<file path="src/rtl/boot_rom_pkg.sv">
// Shared boot ROM definitions: image contents, default filler word, FSM states.
package boot_rom_pkg;

  localparam int unsigned BOOT_IMAGE_WORDS = 32;
  localparam logic [31:0] BOOT_NOP_WORD = 32'h6C00_0000;

  localparam logic [31:0] BOOT_IMAGE [0:BOOT_IMAGE_WORDS-1] = '{
    32'h2400_1F00, 32'h2401_1F04, 32'h2402_1F08, 32'h2403_1F0C,
    32'h8C04_0000, 32'h8C05_0004, 32'h8C06_0008, 32'h8C07_000C,
    32'h0085_4020, 32'h00C7_4820, 32'h0109_5020, 32'hAC0A_0010,
    32'h1140_0003, 32'h2108_FFFF, 32'h1500_FFFE, 32'h0000_0000,
    32'h3C0B_DEAD, 32'h356B_BEEF, 32'hAC0B_0014, 32'h2412_0020,
    32'h2413_0040, 32'h0253_A021, 32'hAC14_0018, 32'h0800_0040,
    32'h2414_0001, 32'h3C1D_0000, 32'h37BD_0FFC, 32'h0C00_0080,
    32'h0000_000C, 32'h4200_0018, 32'hFFFF_FFFF, 32'h0BAD_C0DE
  };

  typedef enum logic [1:0] {
    IDLE   = 2'd0,
    STREAM = 2'd1,
    DONE   = 2'd2
  } state_t;

  // Image word lookup; indices past the stored table yield a recognisable pattern
  // so that larger IMAGE_DEPTH settings still elaborate.
  function automatic logic [31:0] boot_image_word(input logic [31:0] idx);
    if (idx < BOOT_IMAGE_WORDS) return BOOT_IMAGE[idx[4:0]];
    return {idx[15:0], 16'hA5A5};
  endfunction

endpackage

</file>
<file path="src/rtl/boot_rom_array.sv">
// Constant boot image with two independent registered read ports.
module boot_rom_array
  import boot_rom_pkg::*;
#(
  parameter int unsigned DATA_WIDTH  = 32,
  parameter int unsigned ADDR_WIDTH  = 10,
  parameter int unsigned IMAGE_DEPTH = 32,
  parameter logic [DATA_WIDTH-1:0] NOP_WORD = DATA_WIDTH'(BOOT_NOP_WORD)
) (
  input  logic                  clock,
  input  logic                  reset_n,
  input  logic                  a_en,
  input  logic [ADDR_WIDTH-1:0] a_addr,
  output logic [DATA_WIDTH-1:0] a_data,
  input  logic                  b_en,
  input  logic [ADDR_WIDTH-1:0] b_addr,
  output logic [DATA_WIDTH-1:0] b_data
);

  function automatic logic [DATA_WIDTH-1:0] rom_word(input logic [ADDR_WIDTH-1:0] addr);
    if (32'(addr) >= IMAGE_DEPTH) return NOP_WORD;
    return DATA_WIDTH'(boot_image_word(32'(addr)));
  endfunction

  // Each port loads only when enabled and otherwise holds its last word.
  always_ff @(posedge clock or negedge reset_n) begin
    if (!reset_n) begin
      a_data <= '0;
      b_data <= '0;
    end else begin
      if (a_en) a_data <= rom_word(a_addr);
      if (b_en) b_data <= rom_word(b_addr);
    end
  end

endmodule

</file>
<file path="src/rtl/boot_rom_streamer.sv">
// Boot ROM with a random-read port and a ready/valid image streamer.
module boot_rom_streamer
  import boot_rom_pkg::*;
#(
  parameter int unsigned DATA_WIDTH  = 32,
  parameter int unsigned ADDR_WIDTH  = 10,
  parameter int unsigned IMAGE_DEPTH = 32,
  parameter logic [DATA_WIDTH-1:0] NOP_WORD = DATA_WIDTH'(BOOT_NOP_WORD)
) (
  input  logic                  clock,
  input  logic                  reset_n,
  input  logic                  rd_en,
  input  logic [ADDR_WIDTH-1:0] rd_addr,
  output logic [DATA_WIDTH-1:0] rd_data,
  output logic                  rd_valid,
  input  logic                  start,
  input  logic                  abort,
  input  logic [ADDR_WIDTH-1:0] base_addr,
  output logic                  out_valid,
  input  logic                  out_ready,
  output logic [ADDR_WIDTH-1:0] out_addr,
  output logic [DATA_WIDTH-1:0] out_data,
  output logic                  busy,
  output logic                  done
);

  localparam logic [ADDR_WIDTH-1:0] LAST_IDX = ADDR_WIDTH'(IMAGE_DEPTH - 1);

  state_t                state_q, state_d;
  logic [ADDR_WIDTH-1:0] index_q, base_q, next_idx, b_addr;
  logic                  accept_start, handshake, last_word, b_en;

  assign next_idx  = index_q + 1'b1;
  assign last_word = (index_q == LAST_IDX);
  assign out_addr  = base_q + index_q;

  // The stream word is prefetched: the ROM's second port is loaded with image[0]
  // on start and with image[index+1] on each non-final handshake, so out_data
  // is a register that naturally holds while the sink stalls.
  boot_rom_array #(
    .DATA_WIDTH (DATA_WIDTH),
    .ADDR_WIDTH (ADDR_WIDTH),
    .IMAGE_DEPTH(IMAGE_DEPTH),
    .NOP_WORD   (NOP_WORD)
  ) u_rom (
    .clock  (clock),
    .reset_n(reset_n),
    .a_en   (rd_en),
    .a_addr (rd_addr),
    .a_data (rd_data),
    .b_en   (b_en),
    .b_addr (b_addr),
    .b_data (out_data)
  );

  // Random-read valid flag follows the request by one cycle.
  always_ff @(posedge clock or negedge reset_n) begin
    if (!reset_n) rd_valid <= 1'b0;
    else          rd_valid <= rd_en;
  end

  // FSM state, stream index and latched destination base.
  always_ff @(posedge clock or negedge reset_n) begin
    if (!reset_n) begin
      state_q <= IDLE;
      index_q <= '0;
      base_q  <= '0;
    end else begin
      state_q <= state_d;
      if (accept_start) begin
        index_q <= '0;
        base_q  <= base_addr;
      end else if (handshake && !last_word) begin
        index_q <= next_idx;
      end
    end
  end

  // Next-state decode, handshake qualification (abort wins) and status outputs.
  always_comb begin
    state_d      = state_q;
    accept_start = 1'b0;
    handshake    = 1'b0;
    b_en         = 1'b0;
    b_addr       = next_idx;
    out_valid    = 1'b0;
    busy         = 1'b0;
    done         = 1'b0;
    case (state_q)
      IDLE: begin
        if (start) begin
          state_d      = STREAM;
          accept_start = 1'b1;
          b_en         = 1'b1;
          b_addr       = '0;
        end
      end
      STREAM: begin
        out_valid = 1'b1;
        busy      = 1'b1;
        if (abort) begin
          state_d = DONE;
        end else if (out_ready) begin
          handshake = 1'b1;
          if (last_word) state_d = DONE;
          else           b_en    = 1'b1;
        end
      end
      DONE: begin
        done    = 1'b1;
        state_d = IDLE;
      end
      default: state_d = IDLE;
    endcase
  end

endmodule

</file>
<file path="config.mk">
export PLATFORM = asap7
export DESIGN_NAME = boot_rom_streamer
export DESIGN_NICKNAME = d
export VERILOG_FILES = /design/src/rtl/boot_rom_pkg.sv /design/src/rtl/boot_rom_array.sv /design/src/rtl/boot_rom_streamer.sv
export SDC_FILE = /design/constraint.sdc
export NUM_CORES = 1
export LEC_CHECK = 0
export BUFFER_PORTS_ARGS = -buffer_cell BUFx4_ASAP7_75t_R
export CAP_MARGIN = 30
export CORE_ASPECT_RATIO = 1.5
export CORE_MARGIN = 1
export CORE_UTILIZATION = 53
export CORNER = WC
export CTS_CLUSTER_DIAMETER = 40
export DETAILED_ROUTE_END_ITERATION = 12
export PLACE_DENSITY_LB_ADDON = 0.3
export SLEW_MARGIN = 25
export SYNTH_ARGS = -nofsm -noshare
export SYNTH_HDL_FRONTEND = slang
export SYNTH_SLANG_ARGS = --single-unit
</file>
<file path="constraint.sdc">
# times in ps, capacitances in fF
create_clock -name clock -period 735 [get_ports clock]
set_input_delay 147 -clock clock [delete_from_list [all_inputs] [get_ports clock]]
set_output_delay 147 -clock clock [all_outputs]
set_load 0.5 [all_outputs]
</file>
=== Yosys cells after proc, flatten, opt, wreduce, memory -nomap -nowiden ===
Memory sizes are Yosys's and may differ from the RTL's.
Index checks and enable logic that the tools add are counted.

* Register bits: 87
* ROM bits: 2,048
* Logic and storage cells: 71
* Memories kept: 2

* Add/sub/neg operators: 2
* Order comparisons: 6
* Eq/ne operators: 6
* Multiplexer cells: 42
* Bitwise logic cells: 2
* Reduce and logical (&&, ||, !) cells: 5

{| class="wikitable"
|+ Memories
! name !! words !! bits a word !! rd ports !! clocked after Yosys merged registers in !! write ports !! RTL line !! RTL
|-
| (name not given) || 32 || 32 || 1 || 0 || 0 || boot_rom_pkg.sv:27 || <nowiki>if (idx < BOOT_IMAGE_WORDS) return BOOT_IMAGE[idx[4:0]];</nowiki>
|-
| (name not given) || 32 || 32 || 1 || 0 || 0 || boot_rom_pkg.sv:27 ||
|}

{| class="wikitable"
|+ Operators by type and width
! kind !! count
|-
| $mux W32 || 12
|-
| $mux W10 || 4
|-
| $ge A10 B6 Y1 const B || 2
|-
| $lt A10 B6 Y1 const B || 2
|-
| $mux W1 || 20
|-
| $ge A6 B6 Y1 const B || 2
|-
| $not A5 Y6 || 2
|-
| $add A10 B1 Y10 const B || 1
|-
| $add A10 B10 Y10 || 1
|-
| $eq A10 B5 Y1 const B || 1
|-
| $mux W2 || 4
|-
| $ne A3 B3 Y1 const B || 2
|-
| $pmux W2 S2 || 1
|-
| $reduce_and A3 Y1 || 1
|-
| $eq A2 B1 Y1 const B || 1
|-
| $eq A2 B2 Y1 const B || 1
|-
| $logic_not A2 Y1 || 1
|-
| $ne A2 B2 Y1 const B || 1
|-
| $pmux W1 S2 || 1
|-
| $reduce_bool A2 Y1 || 1
|-
| $logic_and A1 B1 Y1 || 1
|-
| $logic_not A1 Y1 || 1
|}

=== Logic depth before layout (Yosys ltp) ===
Gate-level depths: netlist (run 1).

* Word-level depth: 10
* Gate-level depth with buffers: 12
* Depth with buffers taken out: 10

=== Cells and area by module ===
Synthesis (run 1) repeated with hierarchy kept, for this count alone.

* Cell total of the unflattened synthesis: 741
* Area, all modules: 95.193 µm²

{| class="wikitable"
|+ By module, submodules not included
! module !! times used !! cells each !! area an instance (µm²) !! seq. area each (µm²)
|-
| boot_rom_array || 1 || 550 || 69.299 || 23.503
|-
| boot_rom_streamer || 1 || 191 || 25.894 || 8.719
|}

=== Worst setup path after synthesis (run 1) ===
Ideal clock, no wire load.

* Kind: register to output
* Start: reg index_q[2]
* End: out out_addr[8]
* Arrival time: 622.4 ps
* Data required time: 588.0 ps
* Slack: -34.4 ps
* Stages on the path, launching flop included: 13
* Cells stage by stage: DFFASRHQNx1 > BUFx2 > BUFx2 > BUFx2 > BUFx2 > MAJx2 > INVx1 > FAx1 > MAJx2 > MAJx2 > MAJx2 > OAI21x1 > XNOR2x2

* Word-level cells in the longest chain between the ends: 1

{| class="wikitable"
|+ Ends and longest elaborated chain
! element !! RTL line !! RTL
|-
| start, declared || boot_rom_streamer.sv:30 || <nowiki>logic [ADDR_WIDTH-1:0] index_q, base_q, next_idx, b_addr;</nowiki>
|-
| start signal, assigned || boot_rom_streamer.sv:74 || <nowiki>index_q <= next_idx;</nowiki>
|-
| $add A10 B10 Y10 || boot_rom_streamer.sv:35 || <nowiki>assign out_addr = base_q + index_q;</nowiki>
|-
| end, declared || boot_rom_streamer.sv:21 || <nowiki>output logic [ADDR_WIDTH-1:0] out_addr,</nowiki>
|}

Every way passes these cells.

=== Final worst setup path (run 1) ===
* Start: reg index_q[1]
* End: out out_addr[8]

The elaborated chain is that of the path after synthesis.

==> run_results.csv, run 1 <==
group,metric,value,unit
clock_network,insertion_delay,97,ps
grt,first_global_vias,7201,
synth,syn_inst,752,
sta,finalSetupViolations,4,
final_layout,antennaDiodeCount,0,
synth,synth_most_common_cell,"INVx1",
detailed_routing,wire_per_inst,2.18,um
setup_path,crit_path_start_kind,"flip-flop",
power_and_ir_drop,ir_drop,3.47,mV
place,placed_area,107,um2
sta,timing.fmax,1.29,GHz
setup_path,end_kind,"output pin",
setup_path,path_class,"flip-flop to output pin",
synth,ys_top_cells_by_area,"DFFASRHQNx1, AO21x1, BUFx2, AO32x1, INVx1",
detailed_routing,wl_m2,650,um
detailed_routing,wl,2220,um
detailed_routing,via_per_inst,7.58,
clock_network,cts-root-buf,"BUFx4",
place,io_buffers,103,
final_layout,area_growth,15.9,%
sta,max_slew_margin,0.296,
grt,grt_pass1_wl,3510,um
clock_network,numCtsBuffers,9,
synth,ys_ff_latch,85,
setup_path,crit_start,"index_q[1]",
detailed_routing,topRoutingLayerUsed,"M5",
sta,fin_skew,8.39,ps
synth,synthFlopType,"DFFASRHQNx1",
setup_path,r2r_cells,8,
synth,synthArstFlopShare,1.00,
die,die_w,12.9,um
power_and_ir_drop,total_power,0.000485,W
power_and_ir_drop,p_per_area,4410,nW/um2
clock_network,clock_sinks,85,
grt,grt_max_degree,52,
setup_path,crit_fanout,4,
run_status,status,"complete, but fails checks",
final_layout,finalNonFillerCells,1017,
sta,rsz0062_at_grt,"true",
synth,avgSynthCellArea,0.126,um2
die,fp.dieH,18.4,um
setup_path,regToRegStartpoint,"index_q[1]",
sta,timing.final.crit_share,1.06,
synth,synth_warnings,1,
final_layout,fin_area,110,um2
die,rows,60,
synth,ys_seq_area_frac,0.340,
run_status,violations,"negative setup slack",
clock_network,htree_levels,3,
hold_path,hold_class,"input port to async pin",
die,ios,104,
sta,worst_pin_slew,225,ps
synth,yosys.area.top_type,"DFFASRHQNx1",
die,start_util,0.539,
place,detailed_place_hpwl,1610,um
place,place_congestion,0.558,
synth,synth_top_area_frac,0.340,
detailed_routing,route.detailed.drc,0,
clock_network,clock_path_buffers,2,
grt,grt_overflow,0,
detailed_routing,dr.pass1.iters,4,
sta,drv_slew,0,
final_layout,drive_gt1_frac,0.328,
sta,hold_viol,0,
die,coreArea,176,um2
grt,track_usage,0.112,
sta,period_minus_slack,778,ps
final_layout,fill_cells,976,
power_and_ir_drop,total_leakage_power,1260,nW
run,maxCapViolCount,0,
setup_path,crit_path_end,"out_addr[8]",
detailed_routing,num_vias,7712,
clock_network,cts_hold_buf,0,
place,placed_cells_incl_taps,990,
sta,worst_hold_slack,75.9,ps
clock_network,clkTransAtPathRegs,43,ps
sta,postLayoutSetupSlackWorst,-43.0,ps
setup_path,r2r_setup_slack,25,ps
final_layout,final_nets,920,
synth,synth_common_cells,"INVx1, DFFASRHQNx1, AO21x1, BUFx2, AO32x1",
detailed_routing,wl_m4,207,um
detailed_routing,wl_m3,1280,um
synth,ys_types,40,
detailed_routing,ant_nets,0,
setup_path,required,588,ps
die,die_area,237,um2
setup_path,cp.arrival,631,ps
synth,netlist_area,94.7,um2
detailed_routing,first_iter_violations,298,
setup_path,rr_endpoint,"u_rom.b_data[18]",
clock_network,cts_tree,"built",
## flip-flops by register name, indices dropped and copies added, names as in the netlist
register      cells
u_rom.a_data     31
state_q           2
index_q          10
u_rom.b_data     31
base_q           10
rd_valid          1
## how the worst min path moves through the flow
stage / from / to / slack (ps)
4_1_cts: rd_en / rd_valid / 79
6_report: reset_n / base_q[2] / 76
3_3_place_gp: u_rom.b_data[2] / u_rom.b_data[2] / 82
2_1_floorplan: u_rom.a_data[12] / u_rom.a_data[12] / 79
5_1_grt: rd_en / rd_valid / 75
3_5_place_dp: u_rom.a_data[12] / u_rom.a_data[12] / 83
## cell type report
| type | instances | area [um2] | area share |
|---|---|---|---|
| clock buffer | 11 | 1.17 | 0.0106 |
| clock inverter | 5 | 0.423 | 0.00385 |
| inverter | 91 | 3.99 | 0.0364 |
| multi-input combinational | 484 | 51.6 | 0.470 |
| sequential | 85 | 32.2 | 0.293 |
| tap | 120 | 3.50 | 0.0319 |
| tie | 85 | 3.72 | 0.0339 |
| timing repair buffer | 136 | 13.2 | 0.120 |
## power breakdown
group | internal, W | total, W | switching, W
Sequential | 0.000105 | 0.000121 | 0.0000157
Clock | 0.0000246 | 0.0000629 | 0.0000383
Combinational | 0.000154 | 0.000300 | 0.000146
Total | 0.000284 | 0.000485 | 0.000200
## per-stage QoR
stage,setup WS (ps),setup TNS [ps],util
6_report,-43.0,-103,0.624
5_1_grt,-62.0,-168,0.624
3_5_place_dp,24.7,0,0.610
4_1_cts,-44.1,-44.1,0.623
2_1_floorplan,4.26,0,-
3_3_place_gp,31.1,0,0.610
## logic make-up (layout without fill, tap and decap cells)
group	count (synthesis)	after routing	synth area share
compound gates	270	270	0.319
xor+xnor	17	17	0.0288
fa+ha+maj	10	10	0.0154
buf+inv	182	243	0.115
flops	85	85	0.340
other cells	1	85	0.000462
simple gates	187	187	0.181
## critical path, cell delays in order, from the launching register on
cell,delay (ps)
DFFASRHQNx1,110
OA22x2,51
OR2x2,37
MAJx2,43
INVx2,15
FAx1,31
MAJx2,51
MAJx2,48
MAJx2,48
OAI21x1,21
XNOR2x2,57
BUFx6f,25
## cells in the final DEF (no fill, tap or decap), drive strengths merged, types with 8 or more instances in the layout
| cell type | synthesis | final |
|---|---|---|
| AND2 | 28 | 28 |
| AND3 | 25 | 25 |
| AO21 | 84 | 84 |
| AO22 | 13 | 13 |
| AO221 | 10 | 10 |
| AO32 | 39 | 39 |
| AOI21 | 11 | 11 |
| BUF | 91 | 147 |
| DFFASRHQN | 85 | 85 |
| INV | 91 | 96 |
| MAJ | 8 | 8 |
| NAND2 | 38 | 38 |
| NOR2 | 30 | 30 |
| OA21 | 31 | 31 |
| OA211 | 22 | 22 |
| OAI21 | 26 | 26 |
| OAI22 | 14 | 14 |
| OR2 | 17 | 17 |
| OR3 | 27 | 27 |
| TIEHI | 1 | 85 |
| XNOR2 | 9 | 9 |
| XOR2 | 8 | 8 |
## routing by layer
layer / vias to the layer above / global-route usage
M3: 598 / 0.268
M7: - / 0
M1: 2830 / -
M4: 83 / 0.0240
M6: 0 / 0
M2: 4201 / 0.216
M5: 0 / 0.0283
## timing repair
item                       4_1_cts  5_1_grt
pin swaps                        8        4
setup endpoints to repair        3        3
resized for setup                4        2
setup buffers                    8        3
No activity file was read; power rests on OpenSTA's default activity.
==> run 2: changes to the inputs <==
==> constraint.sdc (replaced) <==
# times in ps, capacitances in fF
create_clock -name clock -period 735 [get_ports clock]
set_input_delay 110.25 -clock clock [delete_from_list [all_inputs] [get_ports clock]]
set_output_delay 110.25 -clock clock [all_outputs]
set_load 0.5 [all_outputs]
==> run_results.csv, run 2 (synthesis gave the netlist of run 1 again) <==
group,metric,value,unit
hold_path,hold_class,"input port to async pin",
grt,grt_overflow,0,
sta,drv_slew,0,
die,start_util,0.539,
power_and_ir_drop,p_switching,0.000198,W
setup_path,path_class,"flip-flop to output pin",
setup_path,crit_start,"index_q[1]",
final_layout,antennaDiodeCount,0,
sta,worst_pin_slew,226,ps
setup_path,r2r_cells,7,
run,maxCapViolCount,0,
detailed_routing,wl,2180,um
detailed_routing,wire_per_inst,2.15,um
setup_path,regToRegStartpoint,"index_q[1]",
die,coreArea,176,um2
grt,track_usage,0.110,
setup_path,required,625,ps
sta,worst_hold_slack,41.0,ps
die,fp.dieH,18.4,um
run_status,violations,"negative setup slack",
final_layout,final_cell_mix,"BUFx4, INVx1, DFFASRHQNx1, TIEHIx1, AO21x1",
die,rows,60,
setup_path,cp.arrival,626,ps
grt,grt_max_degree,57,
place,io_buffers,103,
sta,fin_skew,6.84,ps
detailed_routing,wl_m4,206,um
place,placed_cells_incl_taps,987,
die,die_w,12.9,um
power_and_ir_drop,swShare,0.404,
place,place_congestion,0.561,
sta,finalSetupViolations,1,
final_layout,fill_cells,975,
final_layout,drive_gt1_frac,0.326,
clock_network,clkTransAtPathRegs,39,ps
setup_path,rr_endpoint,"u_rom.b_data[18]",
sta,timing.final.crit_share,1.00,
sta,postLayoutSetupSlackWorst,-1.55,ps
setup_path,r2r_setup_slack,84,ps
detailed_routing,num_vias,7647,
clock_network,numCtsBuffers,9,
sta,period_minus_slack,737,ps
power_and_ir_drop,pwr-share-seq,0.247,
sta,rsz0062_at_grt,"true",
power_and_ir_drop,p_per_area,4470,nW/um2
grt,grt_pass1_wl,3490,um
power_and_ir_drop,p_int,0.000291,W
detailed_routing,wl_m2,644,um
clock_network,insertion_delay,95,ps
detailed_routing,dr.pass1.iters,4,
sta,fin_tns_setup,-1.55,ps
clock_network,clock_sinks,85,
setup_path,end_kind,"output pin",
final_layout,top_regs,"u_rom.a_data (31), u_rom.b_data (31)",
final_layout,area_growth,16.0,%
die,die_area,237,um2
grt,first_global_vias,7162,
clock_network,clock_path_buffers,2,
clock_network,cts-root-buf,"BUFx4",
power_and_ir_drop,p_comb_frac,0.617,
power_and_ir_drop,ir_drop,3.91,mV
detailed_routing,route.detailed.drc,0,
sta,timing.fmax,1.36,GHz
power_and_ir_drop,total_power,0.000491,W
clock_network,cts_tree,"built",
place,detailed_place_hpwl,1590,um
detailed_routing,via_per_inst,7.54,
clock_network,htree_levels,3,
die,ios,104,
power_and_ir_drop,total_leakage_power,1260,nW
detailed_routing,ant_nets,0,
final_layout,finalNonFillerCells,1014,
detailed_routing,wl_m3,1250,um
sta,max_slew_margin,0.294,
setup_path,crit_path_start_kind,"flip-flop",
setup_path,crit_fanout,4,
final_layout,final_nets,917,
final_layout,layout_commonest_cell,"BUFx4",
detailed_routing,first_iter_violations,302,
power_and_ir_drop,power.share.clock,0.136,
sta,hold_viol,0,
run_status,status,"complete, but fails checks",
## run 2: cell types whose count changed in the layout (fill, tap and decap cells not counted), sizes merged
cell / previous run / this run
INV: 96 / 95
BUF: 147 / 145
## run 2: layer usage
layer / up-vias / track usage / part of all wire
M7: - / 0 / 0
M6: 0 / 0 / 0
M5: 0 / 0.0318 / 0.036
M4: 101 / 0.0244 / 0.094
M3: 599 / 0.253 / 0.57
M2: 4123 / 0.223 / 0.30
M1: 2824 / - / -
## run 2: critical path, cell delays in order (launching register included)
cell	delay, ps
DFFASRHQNx1	110
OA22x2	51
OR2x2	37
MAJx2	44
INVx2	16
FAx1	31
MAJx2	51
MAJx2	46
MAJx2	44
OAI21x1	20
XNOR2x2	57
BUFx6f	25
## run 2: power by group through the flow
stage / sequential (W) / clock, W / combinational [W]
finish: 0.000121 / 0.0000667 / 0.000303
global route: 0.000123 / 0.0000702 / 0.000316
CTS: 0.000122 / 0.0000675 / 0.000298
detailed placement: 0.000126 / 0 / 0.000292
global placement: 0.000126 / 0 / 0.000283
floorplan: 0.000122 / 0 / 0.000234
## run 2: cell type report
type                       instances  area [um2]  share of cell area
sequential                        85        32.2               0.293
timing repair buffer             133        13.1               0.120
tap                              120        3.50              0.0318
inverter                          91        3.99              0.0363
clock buffer                      12        1.37              0.0125
multi-input combinational        484        51.6               0.469
tie                               85        3.72              0.0338
clock inverter                     4       0.365             0.00332
## run 2: metrics by stage
stage	worst slack, ps	utilization	cell area (um2)
5_1_grt	-22.1	0.625	110
4_1_cts	-13.6	0.623	110
3_5_place_dp	53.0	0.610	107
2_1_floorplan	2.35	-	98.4
6_report	-1.55	0.625	110
3_3_place_gp	59.5	0.607	107
## run 2: worst max path at each step
stage | end | slack (ps) | cells after the start
floorplan | out_addr[8] | 2 | 12
global placement | out_addr[8] | 59 | 11
detailed placement | out_addr[8] | 53 | 11
CTS | out_addr[8] | -14 | 11
global route | out_addr[8] | -22 | 11
finish | out_addr[8] | -2 | 11
## run 2: repair_timing
action                     in CTS  in global routing
setup buffers                   6                  5
pin swaps                       5                  4
resized for setup               3                  0
setup endpoints to repair       1                  2
hold buffers                    0                  0
==> run 3: changes to the inputs <==
--- a/config.mk
+++ b/config.mk
@@ -7,13 +7,16 @@
 export LEC_CHECK = 0
 export BUFFER_PORTS_ARGS = -buffer_cell BUFx4_ASAP7_75t_R
 export CAP_MARGIN = 30
+export CELL_PAD_IN_SITES_DETAIL_PLACEMENT = 0
+export CELL_PAD_IN_SITES_GLOBAL_PLACEMENT = 1
 export CORE_ASPECT_RATIO = 1.5
 export CORE_MARGIN = 1
-export CORE_UTILIZATION = 53
+export CORE_UTILIZATION = 42
 export CORNER = WC
 export CTS_CLUSTER_DIAMETER = 40
 export DETAILED_ROUTE_END_ITERATION = 12
 export PLACE_DENSITY_LB_ADDON = 0.3
+export REMOVE_ABC_BUFFERS = 1
 export SLEW_MARGIN = 25
 export SYNTH_ARGS = -nofsm -noshare
 export SYNTH_HDL_FRONTEND = slang
==> run_results.csv, run 3 (synthesis gave the netlist of run 1 again) <==
group,metric,value,unit
sta,drv_slew,0,
detailed_routing,first_iter_violations,268,
setup_path,crit_path_start_kind,"flip-flop",
final_layout,layout_commonest_cell,"BUFx4",
clock_network,insertion_delay,96,ps
setup_path,regToRegStartpoint,"index_q[4]",
sta,fin_skew,6.86,ps
detailed_routing,topRoutingLayerUsed,"M5",
final_layout,area_growth,17.3,%
sta,worst_hold_slack,13.2,ps
detailed_routing,wl_m3,1310,um
clock_network,htree_levels,3,
place,pre_cts_slack,55.9,ps
final_layout,top_regs,"u_rom.a_data (31), u_rom.b_data (31)",
power_and_ir_drop,p_per_area,4440,nW/um2
sta,hold_viol,0,
setup_path,slowest_stage,"DFFASRHQNx1",
clock_network,cts-root-buf,"BUFx4",
setup_path,rr_endpoint,"u_rom.b_data[13]",
clock_network,clock_path_buffers,2,
clock_network,cts_hold_buf,0,
detailed_routing,wire_per_inst,2.20,um
setup_path,cp.arrival,633,ps
setup_path,max_stage_delay,110,ps
detailed_routing,wl_m2,739,um
sta,worst_pin_slew,209,ps
clock_network,clock_sinks,85,
hold_path,hold_class,"input port to async pin",
die,fp.dieH,20.4,um
power_and_ir_drop,total_power,0.000493,W
die,coreArea,221,um2
place,detailed_place_hpwl,1650,um
run_status,violations,"negative setup slack",
detailed_routing,route.detailed.drc,0,
final_layout,multi_input_area,51.6,um2
sta,period_minus_slack,743,ps
setup_path,r2r_setup_slack,67,ps
detailed_routing,wl,2270,um
grt,grt_pass1_wl,3590,um
final_layout,fill_cells,1242,
run,maxCapViolCount,0,
setup_path,crit_top_cell,"MAJx2",
detailed_routing,ant_nets,0,
final_layout,final_nets,923,
die,start_util,0.429,
grt,grt_overflow,0,
sta,postLayoutSetupSlackWorst,-8.33,ps
place,io_buffers,103,
place,place_congestion,0.558,
place,placed_area,107,um2
final_layout,drive_gt1_frac,0.330,
grt,grt_max_degree,64,
clock_network,numCtsBuffers,9,
detailed_routing,num_vias,7557,
final_layout,antennaDiodeCount,0,
power_and_ir_drop,ir_drop,1.34,mV
setup_path,cp_cell_sequence,"OA22x2 -> OR2x2 -> MAJx2 -> INVx2 -> FAx1 -> MAJx2 -> MAJx2 -> MAJx2 -> OAI21x1 -> XNOR2x2 -> BUFx6f",
grt,track_usage,0.0947,
run_status,status,"complete, but fails checks",
power_and_ir_drop,total_leakage_power,1270,nW
sta,finalSetupViolations,1,
die,die_w,14.3,um
setup_path,crit_fanout,4,
final_layout,finalNonFillerCells,1034,
place,placed_cells_incl_taps,1002,
grt,first_global_vias,7150,
sta,rsz0062_at_grt,"true",
setup_path,required,625,ps
clock_network,clkTransAtPathRegs,38,ps
detailed_routing,via_per_inst,7.31,
setup_path,end_kind,"output pin",
setup_path,path_class,"flip-flop to output pin",
final_layout,final_cell_mix,"BUFx4, INVx1, DFFASRHQNx1, TIEHIx1, AO21x1",
setup_path,r2r_cells,7,
die,die_area,291,um2
final_layout,final-seq-area,32.2,um2
sta,max_slew_margin,0.346,
die,rows,67,
sta,timing.fmax,1.35,GHz
die,ios,104,
clock_network,cts_tree,"built",
detailed_routing,dr.pass1.iters,4,
sta,timing.final.crit_share,1.01,
final_layout,fin_area,111,um2
detailed_routing,wl_m4,157,um
## run 3: metrics by stage
| stage | setup TNS (ps) | util |
|---|---|---|
| after global placement | 0 | 0.487 |
| after floorplan | -162 | - |
| after detailed placement | 0 | 0.487 |
| after CTS | -11.7 | 0.498 |
| final | -8.33 | 0.503 |
| after global routing | -30.1 | 0.503 |
## run 3: worst max-delay path: cells and delay by family (launching register included)
family | cells | cell delay [ps]
adder cells (fa/ha/maj) | 5 | 218
AO/OA/AOI/OAI | 2 | 73
buffers and inverters | 2 | 41
XOR/XNOR | 1 | 57
AND/OR/NAND/NOR | 1 | 37
flip-flops | 1 | 110
## run 3: report_power, final
| part | switching, W | internal (W) | leakage, nW | total (W) |
|---|---|---|---|---|
| Combinational | 0.000144 | 0.000155 | 1070 | 0.000300 |
| Sequential | 0.0000160 | 0.000106 | 174 | 0.000122 |
| Clock | 0.0000361 | 0.0000352 | 33.0 | 0.0000713 |
| Total | 0.000196 | 0.000295 | 1270 | 0.000493 |
## run 3: layer usage
metal	track usage	vias to the layer above
M3	0.223	456
M4	0.0208	76
M2	0.185	4189
M7	0	-
M1	-	2836
M5	0.0255	0
M6	0	0
## run 3: layout make-up
type | count | area share
clock buffers | 14 | 0.0158
multi-input cells | 484 | 0.465
clock inverters | 2 | 0.00131
well taps | 134 | 0.0352
flip-flops and latches | 85 | 0.290
inverters | 91 | 0.0360
tie cells | 85 | 0.0335
repair buffers | 139 | 0.124
## run 3: timing repair
item / in CTS / in global routing
setup buffers: 7 / 7
gates resized for setup: 3 / 0
pin swaps: 5 / 0
setup endpoints to repair: 1 / 2
## run 3: worst max-delay path by stage
stage,from,to,cells after the start,slack (ps)
after global placement,base_q[1],out_addr[8],11,61
after detailed placement,base_q[1],out_addr[8],11,56
after global routing,base_q[1],out_addr[8],11,-30
after CTS,index_q[1],out_addr[8],11,-12
final,base_q[1],out_addr[8],11,-8
after floorplan,index_q[0],out_addr[8],10,-71
